--- src/rtl/quick_spi_pkg.sv ---
// Shared types and constants for the quick SPI master.
// Build option: define QUICK_SPI_LSB_FIRST_EN to shift both directions LSB-first.
package quick_spi_pkg;

  localparam int unsigned DefaultNumSlaves = 2;
  localparam int unsigned DefaultOutWidth  = 16;
  localparam int unsigned DefaultInWidth   = 8;

  localparam logic OP_WRITE = 1'b0;
  localparam logic OP_READ  = 1'b1;

`ifdef QUICK_SPI_LSB_FIRST_EN
  localparam bit LsbFirst = 1'b1;
`else
  localparam bit LsbFirst = 1'b0;
`endif

  typedef enum logic [1:0] {
    StIdle,
    StTransfer,
    StDone
  } state_e;

endpackage

--- src/rtl/quick_spi_master_if.sv ---
// Controller-side and SPI-side signals of the quick SPI master.
// The master modport is the design view; peer is the view of whatever drives and observes it.
interface quick_spi_master_if
  import quick_spi_pkg::*;
#(
  parameter int unsigned NUMBER_OF_SLAVES    = DefaultNumSlaves,
  parameter int unsigned OUTGOING_DATA_WIDTH = DefaultOutWidth,
  parameter int unsigned INCOMING_DATA_WIDTH = DefaultInWidth
);
  logic                           enable;
  logic                           start_transaction;
  logic [NUMBER_OF_SLAVES-1:0]    slave;
  logic                           operation;
  logic                           end_of_transaction;
  logic [INCOMING_DATA_WIDTH-1:0] incoming_data;
  logic [OUTGOING_DATA_WIDTH-1:0] outgoing_data;
  logic                           mosi;
  logic                           miso;
  logic                           sclk;
  logic [NUMBER_OF_SLAVES-1:0]    ss_n;

  modport master (
    input  enable, start_transaction, slave, operation, outgoing_data, miso,
    output end_of_transaction, incoming_data, mosi, sclk, ss_n
  );

  modport peer (
    output enable, start_transaction, slave, operation, outgoing_data, miso,
    input  end_of_transaction, incoming_data, mosi, sclk, ss_n
  );
endinterface

--- src/rtl/quick_spi_shifter.sv ---
// Parallel-load shift register with serial in/out; LsbFirst selects shift direction.
// Reset is synchronous, active-low.
module quick_spi_shifter #(
  parameter int unsigned Width    = 8,
  parameter bit          LsbFirst = 1'b0
) (
  input  logic             clk_i,
  input  logic             rst_ni,
  input  logic             clear_i,
  input  logic             load_i,
  input  logic [Width-1:0] data_i,
  input  logic             shift_i,
  input  logic             serial_i,
  output logic             serial_o,
  output logic [Width-1:0] data_o
);
  logic [Width-1:0] shreg_q;

  // Clear has priority over load, load over shift.
  always_ff @(posedge clk_i) begin
    if (!rst_ni || clear_i) begin
      shreg_q <= '0;
    end else if (load_i) begin
      shreg_q <= data_i;
    end else if (shift_i) begin
      shreg_q <= LsbFirst ? {serial_i, shreg_q[Width-1:1]} : {shreg_q[Width-2:0], serial_i};
    end
  end

  // Head bit is the one leaving next; zeros fill in behind it.
  always_comb begin
    serial_o = LsbFirst ? shreg_q[0] : shreg_q[Width-1];
    data_o   = shreg_q;
  end
endmodule

--- src/rtl/quick_spi_master.sv ---
// Mode-0 SPI master: write shifts a word out; read shifts it out then captures a reply.
// sclk runs at clk/2. Build option QUICK_SPI_LSB_FIRST_EN makes both directions LSB-first.
module quick_spi_master
  import quick_spi_pkg::*;
#(
  parameter int unsigned NUMBER_OF_SLAVES    = DefaultNumSlaves,
  parameter int unsigned OUTGOING_DATA_WIDTH = DefaultOutWidth,
  parameter int unsigned INCOMING_DATA_WIDTH = DefaultInWidth
) (
  input logic               clk,
  input logic               reset_n,
  quick_spi_master_if.master bus
);
  localparam int unsigned WrToggles = 2 * OUTGOING_DATA_WIDTH;
  localparam int unsigned RdToggles = 2 * (OUTGOING_DATA_WIDTH + INCOMING_DATA_WIDTH);
  localparam int unsigned CntW      = $clog2(RdToggles + 1);

  state_e                         state_q;
  logic                           sclk_q;
  logic [CntW-1:0]                cnt_q;
  logic                           op_q;
  logic                           eot_q;
  logic [NUMBER_OF_SLAVES-1:0]    ss_n_q;
  logic [INCOMING_DATA_WIDTH-1:0] rd_data_q;

  logic                           start, abort, last_toggle;
  logic                           tx_shift, rx_shift;
  logic [CntW-1:0]                total;
  logic                           tx_serial;
  logic [INCOMING_DATA_WIDTH-1:0] rx_data;
  logic                           unused_rx_serial;
  logic [OUTGOING_DATA_WIDTH-1:0] unused_tx_data;

  // Shift strobes: tx advances on falling sclk toggles, rx samples on rising ones after the
  // out-bits of a read.
  always_comb begin
    start       = (state_q == StIdle) && bus.enable && bus.start_transaction;
    abort       = (state_q == StTransfer) && !bus.enable;
    total       = (op_q == OP_READ) ? CntW'(RdToggles) : CntW'(WrToggles);
    last_toggle = (cnt_q + CntW'(1)) == total;
    tx_shift    = (state_q == StTransfer) && bus.enable && sclk_q;
    rx_shift    = (state_q == StTransfer) && bus.enable && !sclk_q && (op_q == OP_READ) &&
                  (cnt_q >= CntW'(WrToggles));
  end

  quick_spi_shifter #(
    .Width    (OUTGOING_DATA_WIDTH),
    .LsbFirst (LsbFirst)
  ) u_tx (
    .clk_i    (clk),
    .rst_ni   (reset_n),
    .clear_i  (abort),
    .load_i   (start),
    .data_i   (bus.outgoing_data),
    .shift_i  (tx_shift),
    .serial_i (1'b0),
    .serial_o (tx_serial),
    .data_o   (unused_tx_data)
  );

  quick_spi_shifter #(
    .Width    (INCOMING_DATA_WIDTH),
    .LsbFirst (LsbFirst)
  ) u_rx (
    .clk_i    (clk),
    .rst_ni   (reset_n),
    .clear_i  (start),
    .load_i   (1'b0),
    .data_i   ('0),
    .shift_i  (rx_shift),
    .serial_i (bus.miso),
    .serial_o (unused_rx_serial),
    .data_o   (rx_data)
  );

  // Transaction FSM with registered sclk, slave selects, completion pulse and read result.
  always_ff @(posedge clk) begin
    if (!reset_n) begin
      state_q   <= StIdle;
      sclk_q    <= 1'b0;
      cnt_q     <= '0;
      op_q      <= OP_WRITE;
      eot_q     <= 1'b0;
      ss_n_q    <= '1;
      rd_data_q <= '0;
    end else begin
      eot_q <= 1'b0;
      unique case (state_q)
        StIdle: begin
          ss_n_q <= '1;
          if (start) begin
            op_q    <= bus.operation;
            ss_n_q  <= ~bus.slave;
            sclk_q  <= 1'b0;
            cnt_q   <= '0;
            state_q <= StTransfer;
          end
        end
        StTransfer: begin
          if (!bus.enable) begin
            state_q <= StIdle;
            sclk_q  <= 1'b0;
            cnt_q   <= '0;
            ss_n_q  <= '1;
          end else begin
            sclk_q <= ~sclk_q;
            cnt_q  <= cnt_q + CntW'(1);
            if (last_toggle) state_q <= StDone;
          end
        end
        StDone: begin
          eot_q  <= 1'b1;
          ss_n_q <= '1;
          if (op_q == OP_READ) rd_data_q <= rx_data;
          state_q <= StIdle;
        end
        default: state_q <= StIdle;
      endcase
    end
  end

  assign bus.sclk               = sclk_q;
  assign bus.mosi               = tx_serial;
  assign bus.ss_n               = ss_n_q;
  assign bus.end_of_transaction = eot_q;
  assign bus.incoming_data      = rd_data_q;
endmodule

--- src/flat_wrapper.sv ---
// flat-port wrapper written by rule: the top's interface ports become plain ports
module quick_spi_master_flat import quick_spi_pkg::*;
#(
  parameter int unsigned NUMBER_OF_SLAVES    = DefaultNumSlaves,
  parameter int unsigned OUTGOING_DATA_WIDTH = DefaultOutWidth,
  parameter int unsigned INCOMING_DATA_WIDTH = DefaultInWidth
)
  (clk, reset_n, bus_enable, bus_start_transaction, bus_slave, bus_operation, bus_outgoing_data, bus_miso, bus_end_of_transaction, bus_incoming_data, bus_mosi, bus_sclk, bus_ss_n);
  quick_spi_master_if #(.NUMBER_OF_SLAVES(NUMBER_OF_SLAVES), .OUTGOING_DATA_WIDTH(OUTGOING_DATA_WIDTH), .INCOMING_DATA_WIDTH(INCOMING_DATA_WIDTH)) bus_i ();
  input logic clk;
  input logic reset_n;
  input wire logic [$bits(bus_i.enable)-1:0] bus_enable;
  input wire logic [$bits(bus_i.start_transaction)-1:0] bus_start_transaction;
  input wire logic [$bits(bus_i.slave)-1:0] bus_slave;
  input wire logic [$bits(bus_i.operation)-1:0] bus_operation;
  input wire logic [$bits(bus_i.outgoing_data)-1:0] bus_outgoing_data;
  input wire logic [$bits(bus_i.miso)-1:0] bus_miso;
  output wire logic [$bits(bus_i.end_of_transaction)-1:0] bus_end_of_transaction;
  output wire logic [$bits(bus_i.incoming_data)-1:0] bus_incoming_data;
  output wire logic [$bits(bus_i.mosi)-1:0] bus_mosi;
  output wire logic [$bits(bus_i.sclk)-1:0] bus_sclk;
  output wire logic [$bits(bus_i.ss_n)-1:0] bus_ss_n;
  assign bus_i.enable = bus_enable;
  assign bus_i.start_transaction = bus_start_transaction;
  assign bus_i.slave = bus_slave;
  assign bus_i.operation = bus_operation;
  assign bus_i.outgoing_data = bus_outgoing_data;
  assign bus_i.miso = bus_miso;
  assign bus_end_of_transaction = bus_i.end_of_transaction;
  assign bus_incoming_data = bus_i.incoming_data;
  assign bus_mosi = bus_i.mosi;
  assign bus_sclk = bus_i.sclk;
  assign bus_ss_n = bus_i.ss_n;
  quick_spi_master #(.NUMBER_OF_SLAVES(NUMBER_OF_SLAVES), .OUTGOING_DATA_WIDTH(OUTGOING_DATA_WIDTH), .INCOMING_DATA_WIDTH(INCOMING_DATA_WIDTH)) u_core (.clk(clk), .reset_n(reset_n), .bus(bus_i));
endmodule
--- config.mk ---
export PLATFORM = ihp-sg13g2
export DESIGN_NAME = quick_spi_master_flat
export DESIGN_NICKNAME = d
export VERILOG_FILES = /design/src/rtl/quick_spi_pkg.sv /design/src/rtl/quick_spi_master_if.sv /design/src/rtl/quick_spi_shifter.sv /design/src/rtl/quick_spi_master.sv /design/src/flat_wrapper.sv
export SDC_FILE = /design/constraint.sdc
export NUM_CORES = 1
export LEC_CHECK = 0
export BUFFER_PORTS_ARGS = -buffer_cell sg13g2_buf_2
export CORE_ASPECT_RATIO = 0.75
export CORE_MARGIN = 22
export CORE_UTILIZATION = 50
export CTS_CLUSTER_DIAMETER = 80
export DETAILED_ROUTE_END_ITERATION = 7
export PLACE_DENSITY = 0.76
export SYNTH_ARGS = -nofsm -noshare
export SYNTH_HDL_FRONTEND = slang
export SYNTH_SLANG_ARGS = --single-unit
--- constraint.sdc ---
create_clock -name clk -period 1.1 [get_ports clk]
set_input_delay 0.22 -clock clk [delete_from_list [all_inputs] [get_ports clk]]
set_output_delay 0.22 -clock clk [all_outputs]
set_load 0.02 [all_outputs]
==> metrics, run 1 <==
status=finished, final reports clean; Slowest-stage cell, CP=dfrbpq_1; Port Buffers=36; Setup Skew=0.00615 ns; fin nets=363; Peak supply drop=roughly 0.0072 V; Static Leakage=0.204 uW; antenna cells=0; CP max stage delay=0.23 ns; grt ovf=0; Pre-antenna DRT Iters=4; clock-pin transition on the worst setup and hold timing paths=0.05 ns; vias in the first global route=1887; fillers=415; clk root buf=buf_4; post-route ant nets=0; Tot GR Track Use=5.61%; area grow syn2layout=20.6%; final hold vios=0; Mapped Avg Cell Area=roughly 17 um^2; Die Ht=121 um; max-slew violations=0; CP Capture Type=flip-flop; PD cells=650 mW/mm^2; Net Sw Frac=about 16%; final HPWL from detailed placement=5.43 mm; Req. time, crit path=1.21 ns; Hold WC Path Type=in -> reg; Skew-Pair Late Insertion Delay=0.23 ns; Worst setup SP type=flip-flop; # setup viols final=0; Critical Path AT=between 1 and 1.5 ns; DIE AREA=0.0178 mm^2; Post-Syn Instances=239; slew of the pin with the lowest slew margin=0.202 ns; total CTS buffers=9; worst hold slack=0.149 ns; Synth Register Bits=45; detailed-route DRC error count=0; fmax=slightly below 1000 MHz; initial antenna violation count=0; hold-fix buffers at CTS=0; GPL Wtd Cong=slightly above 0.5; Netlist cell types=28; initial DRC count=~110; Final min period=1.01 ns; # rows=20; Clock power frac=21.5%; main combinational cell family by area after synthesis=simple AND/OR/NAND/NOR gates; final WL=6.81 mm; share of the synthesized area in compound gates (AO/OA/AOI/OAI)=approximately a fifth; crit-path cells=nor2b_2 > and2_1 > buf_1 > nand2_1 > a21oi_1; Ports=37; Post-Syn Area=~0.0040 mm^2; crit-path max FO=8; crit share post-route=91.9%; pin count of the biggest net entering global routing=9; global-route wire length before repair=11.0 mm; Chip Width=147 um; Pint=2630 uW; sequential share of the synthesized area=between 50% and 60%; routed len/inst=approximately 20 um; reported net switching power=490 uW; htree depth=3; Seq pwr share=72.7%; Max clock buf depth=2; Rel. slew slack=91.9%; max-fanout violation count=0; mux contribution to synthesized area=less than 1%; share of cells above drive strength 1=17.4%; simple-gate portion of the synthesized area=about a fifth; number of well taps=0; TritonCTS clock tree=done; Vias/cell=between 5 and 6; Syn. warnings=1; Logic pwr share=5.8%; total power=3120 uW; Starting Density=approximately half; clk sink count=45; Max-cap violations=0; critical path class=reg -> reg; Vias=1795; core area=0.00777 mm^2; xor-xnor portion of the synthesized cell area=0.365%
final timing paths:
kind,start,end,slack (ns),cells after the start
max,u_core.state_q[1]$_SDFFE_PN0P_,u_core.u_tx.data_o[7]$_SDFFE_PP0P_,0.09,5
min,bus_outgoing_data[9],u_core.u_tx.data_o[9]$_SDFFE_PP0P_,0.15,3
max reg2reg,u_core.state_q[1]$_SDFFE_PN0P_,u_core.u_tx.data_o[7]$_SDFFE_PP0P_,0.09,5
min reg2reg,u_core.bus.incoming_data[3]$_SDFFE_PN0P_,u_core.bus.incoming_data[3]$_SDFFE_PN0P_,0.30,2
cells in the mapped netlist:
master	count	area (um^2)
dfrbpq_1	45	2200
nor3_2	1	16.3
and2_1	4	36.3
o21ai_1	21	191
nor2b_2	1	12.7
buf_2	7	63.5
or2_2	1	10.9
tiehi	1	7.26
inv_1	2	10.9
or2_1	1	9.07
and3_1	1	12.7
xnor2_1	1	14.5
a22oi_1	1	10.8
buf_4	3	43.5
mux2_2	1	20.0
nand2b_1	11	99.8
buf_8	2	47.2
nand4_1	2	21.8
nor2_1	10	72.6
buf_1	3	21.8
nand2_1	38	276
nor2b_1	2	18.1
a21oi_2	1	14.5
and4_1	2	29.0
a21oi_1	60	544
nand3b_1	4	50.8
nand2_2	1	10.9
nand3_1	12	109
critical path, delay by kind of cell (launching register included):
family	cells	cell delay (ns)
AOI/OAI and AO/OA	1	0.08
and+or+nand+nor	3	0.41
DFF	1	0.23
buffers and inverters	1	0.15
registers in the layout (all words and copies together) (netlist names):
name / cells
u_core.u_tx.data_o: 16
u_core.bus.sclk: 1
u_core.state_q: 2
u_core.cnt_q: 6
u_core.bus.end_of_transaction: 1
u_core.bus.ss_n: 2
u_core.bus.incoming_data: 8
u_core.op_q: 1
u_core.u_rx.data_o: 8
layer usage:
metal   wire length (um)  up-vias  track usage, %
Metal3              3140       18            8.89
Metal5                 0        -               0
Metal2              3590      765            14.3
Metal1                 -     1012               -
Metal4                80        0               0
final cells by class:
| type | instances | area (um^2) | area share (%) |
|---|---|---|---|
| Multi-Input combinational cell | 176 | 1580 | 33.0 |
| Clock buffer | 9 | 131 | 2.72 |
| Timing Repair Buffer | 60 | 523 | 10.9 |
| Tie cell | 45 | 327 | 6.81 |
| Inverter | 2 | 10.9 | 0.227 |
| Clock inverter | 3 | 16.3 | 0.340 |
| Sequential cell | 45 | 2210 | 46.0 |
kinds of logic after synthesis:
| group | after synthesis |
|---|---|
| AND/OR/NAND/NOR | 91 |
| buffers and inverters | 17 |
| other | 1 |
| flip-flops | 45 |
| multiplexers | 1 |
| AO/OA/AOI/OAI | 83 |
| XOR/XNOR | 1 |
stage by stage:
stage | utilization (%) | TNS, ns | instances | area (um^2) | setup WS [ns]
floorplan | - | 0 | 283 | 4300 | 0.118
global placement | 59.6 | 0 | 326 | 4630 | 0.0395
detailed placement | 59.6 | -0.0103 | 326 | 4630 | -0.00575
CTS | 61.5 | 0 | 338 | 4780 | 0.0724
global route | 61.8 | -0.0375 | 340 | 4800 | -0.0277
finish | 61.8 | 0 | 340 | 4800 | 0.0891
power by group through the flow:
stage,Clock (uW),Combinational [uW],Sequential (uW)
after detailed placement,0,178,2300
after global placement,0,174,2300
after floorplan,0,117,2290
final,670,181,2270
after global routing,727,205,2270
after CTS,685,178,2270
what timing repair did:
item,in CTS,in global routing
setup buffers,0,2
gates resized for setup,0,2
setup endpoints to repair,0,7
cells in the final DEF (no fill, tap or decap), types with 2 or more instances in the layout:
cell / n
a21oi_1: 60
tiehi: 45
dfrbpq_1: 44
buf_2: 40
nand2_1: 38
o21ai_1: 21
buf_1: 18
nand3_1: 12
nand2b_1: 11
buf_4: 11
nor2_1: 9
inv_1: 5
nand3b_1: 4
and2_1: 4
nor2b_1: 2
nand4_1: 2
and4_1: 2
No activity file was read; power rests on OpenSTA's default activity.
==> run 2: changes to the inputs <==
Settings changed: ABC_AREA set to 1, SLEW_MARGIN set to 20.
==> run 2 against run 1 <==
  * Critical path depth rose by 4
  * Sequential power barely moved
  * First-iteration DRC count fell by 23%
  * Design area rose by 4.2%
  * Count of clock-buffer cells in the layout did not move
  * Worst setup slack got worse by 0.025 ns
  * Area after synthesis fell by 0.73%
  * Clock power fell by 2%
  * Non-clock buffer count rose by 8
  * Critical path type unchanged
  * Largest power group unchanged
==> metrics, run 2 <==
status=finished, final reports clean; fmax=965 MHz; final HPWL from detailed placement=5.28 mm; Final min period=between 1 and 1.5 ns; CP Capture Type=flip-flop; slew of the pin with the lowest slew margin=0.243 ns; synth cell count leaders=nand2_1 (59), dfrbpq_1 (45), a21oi_1 (43); mux contribution to synthesized area=0%; largest cells by area after synthesis=dfrbpq_1 (56%), nand2_1 (11%), a21oi_1 (9.9%), o21ai_1 (9.4%), inv_1 (4.4%); # rows=20; Synth Flop Type=dfrbpq_1; placed cell count=approximately 360; Mapped Avg Cell Area=between 15 and 20 um^2; critical path class=reg -> reg; max-fanout violation count=0; final WL=roughly 6.8 mm; antenna cells=0; core area=0.00773 mm^2; Synth Register Bits=45; worst hold slack=between 0.1 and 0.15 ns; area grow syn2layout=26.6%; Skew-Pair Late Insertion Delay=0.23 ns; grt ovf=0; initial antenna violation count=0; Rel. slew slack=90.3%; Static Leakage=0.190 uW; routed len/inst=~18 um; max-slew violations=0; share of the synthesized area in the top cell type=55.8%; Max-cap violations=0; max reg flops=16; RSZ-0062 raised after global routing=yes; crit-path max FO=7; Vias=1874; Max clock buf depth=2; post-route ant nets=0; GPL Wtd Cong=0.492; number of well taps=0; WHS Path Cells=3; Netlist cell types=20; Tot GR Track Use=under 10%; Req. time, crit path=about 1.2 ns; TritonCTS clock tree=done; Vias/cell=5.04; share of the synthesized area in compound gates (AO/OA/AOI/OAI)=19.9%; Ports=37; sequential share of the synthesized area=55.8%; clk root buf=buf_4; Die Ht=121 um; crit share post-route=94.2%; Pre-antenna DRT Iters=4; final hold vios=0; Critical Path AT=1.14 ns; WL Metal2=3.83 mm; Starting Density=51.1%; clock-pin transition on the worst setup and hold timing paths=roughly 0.050 ns; commonest cells after routing, fill and taps aside=nand2_1 (56), tiehi (45), dfrbpq_1 (44), buf_2 (43), o21ai_1 (41); xor-xnor portion of the synthesized cell area=0%; total CTS buffers=9; Syn. warnings=1; simple-gate portion of the synthesized area=between 10% and 20%; fin nets=395; Chip Width=between 100 and 150 um; PD cells=about 630 mW/mm^2; main combinational cell family by area after synthesis=compound AO/OA/AOI/OAI gates; Post-Syn Area=0.00395 mm^2; Peak supply drop=0.00712 V; initial DRC count=81; Hold WC Path Type=in -> reg; Setup Skew=between 0.004 and 0.005 ns; DIE AREA=approximately 0.018 mm^2; detailed-route DRC error count=0; area leader, netlist=dfrbpq_1; Post-Syn Instances=260; Metal4 WL=108 um; r2r worst-path depth=9; clk sink count=45; commonest non-fill, non-tap cell in the layout=nand2_1; vias in the first global route=1934; # setup viols final=0; htree depth=3; Port Buffers=36; most frequent cell after synthesis=nand2_1; WL Metal3=2.81 mm; global-route wire length before repair=11.0 mm; Non-Filler Instances=372; share of cells above drive strength 1=around a fifth; Worst setup SP type=flip-flop; pin count of the biggest net entering global routing=9
==> run 2: cell types whose count changed after synthesis, moves of 9 or more <==
cell	delta
nand2b_1	-10
inv_1	+30
nand2_1	+21
a21oi_1	-17
nand3_1	-9
o21ai_1	+20
==> run 2: layout make-up <==
| class | instances | area (um^2) |
|---|---|---|
| clock buffers | 9 | 131 |
| clock inverters | 3 | 16.3 |
| fillers | 418 | 2730 |
| inverters | 36 | 218 |
| multi-input cells | 166 | 1440 |
| flip-flops and latches | 45 | 2210 |
| tie cells | 45 | 327 |
| repair buffers | 68 | 660 |
==> run 2: kinds of logic after synthesis <==
kind of cell | count (synthesis)
flops | 45
simple gates | 80
other cells | 1
compound gates | 86
buf+inv | 48
==> run 2: routing by layer <==
metal | GRT usage [%] | vias up | share of wire, %
Metal1 | - | 1056 | -
Metal2 | 15.2 | 793 | 57
Metal3 | 8.31 | 25 | 42
Metal4 | 0 | 0 | 1.6
Metal5 | 0 | - | 0
==> run 2: worst paths after layout <==
path	startpoint	end	slack (ns)
setup / recovery	u_core.state_q[1]$_SDFFE_PN0P_	u_core.u_tx.data_o[15]$_SDFFE_PP0P_	0.06
hold / removal	bus_miso	u_core.u_rx.data_o[0]$_SDFFE_PP0P_	0.15
hold reg to reg	u_core.u_rx.data_o[7]$_SDFFE_PP0P_	u_core.u_rx.data_o[7]$_SDFFE_PP0P_	0.30
setup reg to reg	u_core.state_q[1]$_SDFFE_PN0P_	u_core.u_tx.data_o[15]$_SDFFE_PP0P_	0.06
==> run 2: repair_timing <==
item	in CTS	in global routing
setup endpoints to repair	0	24
setup buffers	0	5
hold buffers	0	0
gates resized for setup	0	12
==> run 2: critical path, cell delays in order (launching register included) <==
cell and delay (ns):
dfrbpq_2 0.21, inv_4 0.04, nand3_1 0.14, buf_2 0.13
inv_4 0.03, a21oi_2 0.09, inv_4 0.05, buf_8 0.08
nand2_1 0.05, a21oi_1 0.08
==> run 2: power by group <==
part           switching, uW  internal (uW)
sequential              14.3           2240
combinational            154            102
clock                    349            309
total                    517           2650
==> run 2: through the flow <==
| stage | instance area (um^2) | setup TNS (ns) | util (%) | power, uW | setup WS (ns) |
|---|---|---|---|---|---|
| floorplan | 4270 | 0 | - | 2420 | 0.105 |
| global placement | 4770 | -0.0724 | 61.7 | 2520 | -0.0153 |
| detailed placement | 4770 | -0.288 | 61.7 | 2530 | -0.0437 |
| CTS | 4920 | 0 | 63.6 | 3180 | 0.0171 |
| global route | 5000 | -0.0275 | 64.7 | 3290 | -0.00892 |
| finish | 5000 | 0 | 64.7 | 3170 | 0.0637 |
==> run 3: changes to the inputs <==
Settings changed: CORE_UTILIZATION 50 to 40, PLACE_DENSITY 0.76 to 0.64.
==> run 3 against run 2 <==
  * Clock skew grew 0.0014 ns
  * Combinational power shrank 4%
  * Count of clock-buffer cells in the layout is the same
  * Worst hold slack gained 0.017 ns
  * Critical endpoint is now u_core.bus.incoming_data[0]$_SDFFE_PN0P_
  * Largest power group unchanged
  * Highest routed layer unchanged
==> metrics, run 3 (same netlist as run 2, synthesis figures left out) <==
status=finished, final reports clean; Worst setup SP type=flip-flop; total CTS buffers=9; Finished Core Util=a little over half; number of well taps=0; fmax=988 MHz; crit-path max FO=8; max-fanout violation count=0; CP Capture Type=flip-flop; final WL=6.78 mm; clk root buf=buf_4; Static Leakage=0.298 uW; vias in the first global route=1944; post-layout worst setup margin=0.0879 ns; Die Ht=130 um; # rows=22; Critical Path AT=1.11 ns; Setup Skew=0.00631 ns; Final min period=1.01 ns; slew of the pin with the lowest slew margin=around 0.31 ns; RSZ-0062 raised after global routing=no; Max-cap violations=0; max-slew violations=0; fin nets=394; Vias=1853; initial DRC count=33; commonest cells after routing, fill and taps aside=nand2_1 (59), tiehi (45), a21oi_1 (43), dfrbpq_1 (43), buf_2 (42); Peak supply drop=0.0127 V; GPL Wtd Cong=between 0.4 and 0.5; routed len/inst=18.3 um; final HPWL from detailed placement=~5.4 mm; Hold WC Path Type=in -> reg; Ports=37; final hold vios=0; critical path class=reg -> reg; initial antenna violation count=0; post-route ant nets=0; Chip Width=159 um; pre-CTS WS=-0.00269 ns; global-route wire length before repair=approximately 11 mm; Port Buffers=36; max reg flops=16; area grow syn2layout=25.1%; Max clock buf depth=2; DIE AREA=around 0.021 mm^2; TritonCTS clock tree=done; htree depth=3; Skew-Pair Late Insertion Delay=0.23 ns; Pre-antenna DRT Iters=4; Rel. slew slack=87.7%; Req. time, crit path=1.20 ns; commonest non-fill, non-tap cell in the layout=nand2_1; crit share post-route=slightly above 90%; grt ovf=0; Vias/cell=4.99; share of cells above drive strength 1=between 10% and 20%; antenna cells=0; Starting Density=41.6%; # setup viols final=0; Tot GR Track Use=around 4.7%; pin count of the biggest net entering global routing=9; core area=around 0.0095 mm^2; clock-pin transition on the worst setup and hold timing paths=0.04 ns; PD cells=~640 mW/mm^2; detailed-route DRC error count=0; clk sink count=45
## run 3: changes by cell type in the layout (fill, tap and decap cells not counted), sizes merged
cell | before | now
buf | 77 | 76
## run 3: path summary, 6_finish.rpt
kind                                       from                                       end  slack [ns]  depth (start not counted)
max              u_core.state_q[0]$_SDFFE_PN0P_  u_core.bus.incoming_data[0]$_SDFFE_PN0P_        0.09                          5
min                                    bus_miso        u_core.u_rx.data_o[0]$_SDFFE_PP0P_        0.16                          3
max reg2reg      u_core.state_q[0]$_SDFFE_PN0P_  u_core.bus.incoming_data[0]$_SDFFE_PN0P_        0.09                          5
min reg2reg  u_core.u_rx.data_o[7]$_SDFFE_PP0P_  u_core.bus.incoming_data[7]$_SDFFE_PN0P_        0.29                          2
## run 3: critical path, cell delays in order (launching register included)
cell	delay, ns
dfrbpq_2	0.21
buf_1	0.09
nor3_2	0.28
buf_8	0.16
o21ai_1	0.06
a21oi_1	0.08
## run 3: report_power, final
group          switching (uW)  internal, uW
Clock                     360           309
Combinational             148          96.8
Sequential               14.3          2240
## run 3: cell type report
type                            count  area, um^2
Clock buffer                        9         131
Clock inverter                      3        16.3
Fill cell                         589        4560
Inverter                           36         218
Multi-Input combinational cell    166        1410
Sequential cell                    45        2210
Tie cell                           45         327
Timing Repair Buffer               67         633
## run 3: layer usage
layer	up-vias	track usage (%)	wire length, um
Metal1	1053	-	-
Metal3	8	7.71	3080
Metal5	-	0	0
Metal2	792	11.5	3680
Metal4	0	0	20
## run 3: timing repair
action	in CTS	in global routing
setup buffers	0	2
endpoints found under the setup margin	0	15
hold buffers	0	0
resized for setup	0	8
## run 3: through the flow
stage	instances	TNS (ns)	total power [uW]	area [um^2]	hold WS, ns
floorplan	304	0	2420	4270	0.264
global placement	357	0	2520	4760	0.274
detailed placement	357	-0.00269	2520	4760	0.282
CTS	369	0	3190	4900	0.157
global route	371	0	3280	4940	0.165
finish	371	0	3170	4940	0.165
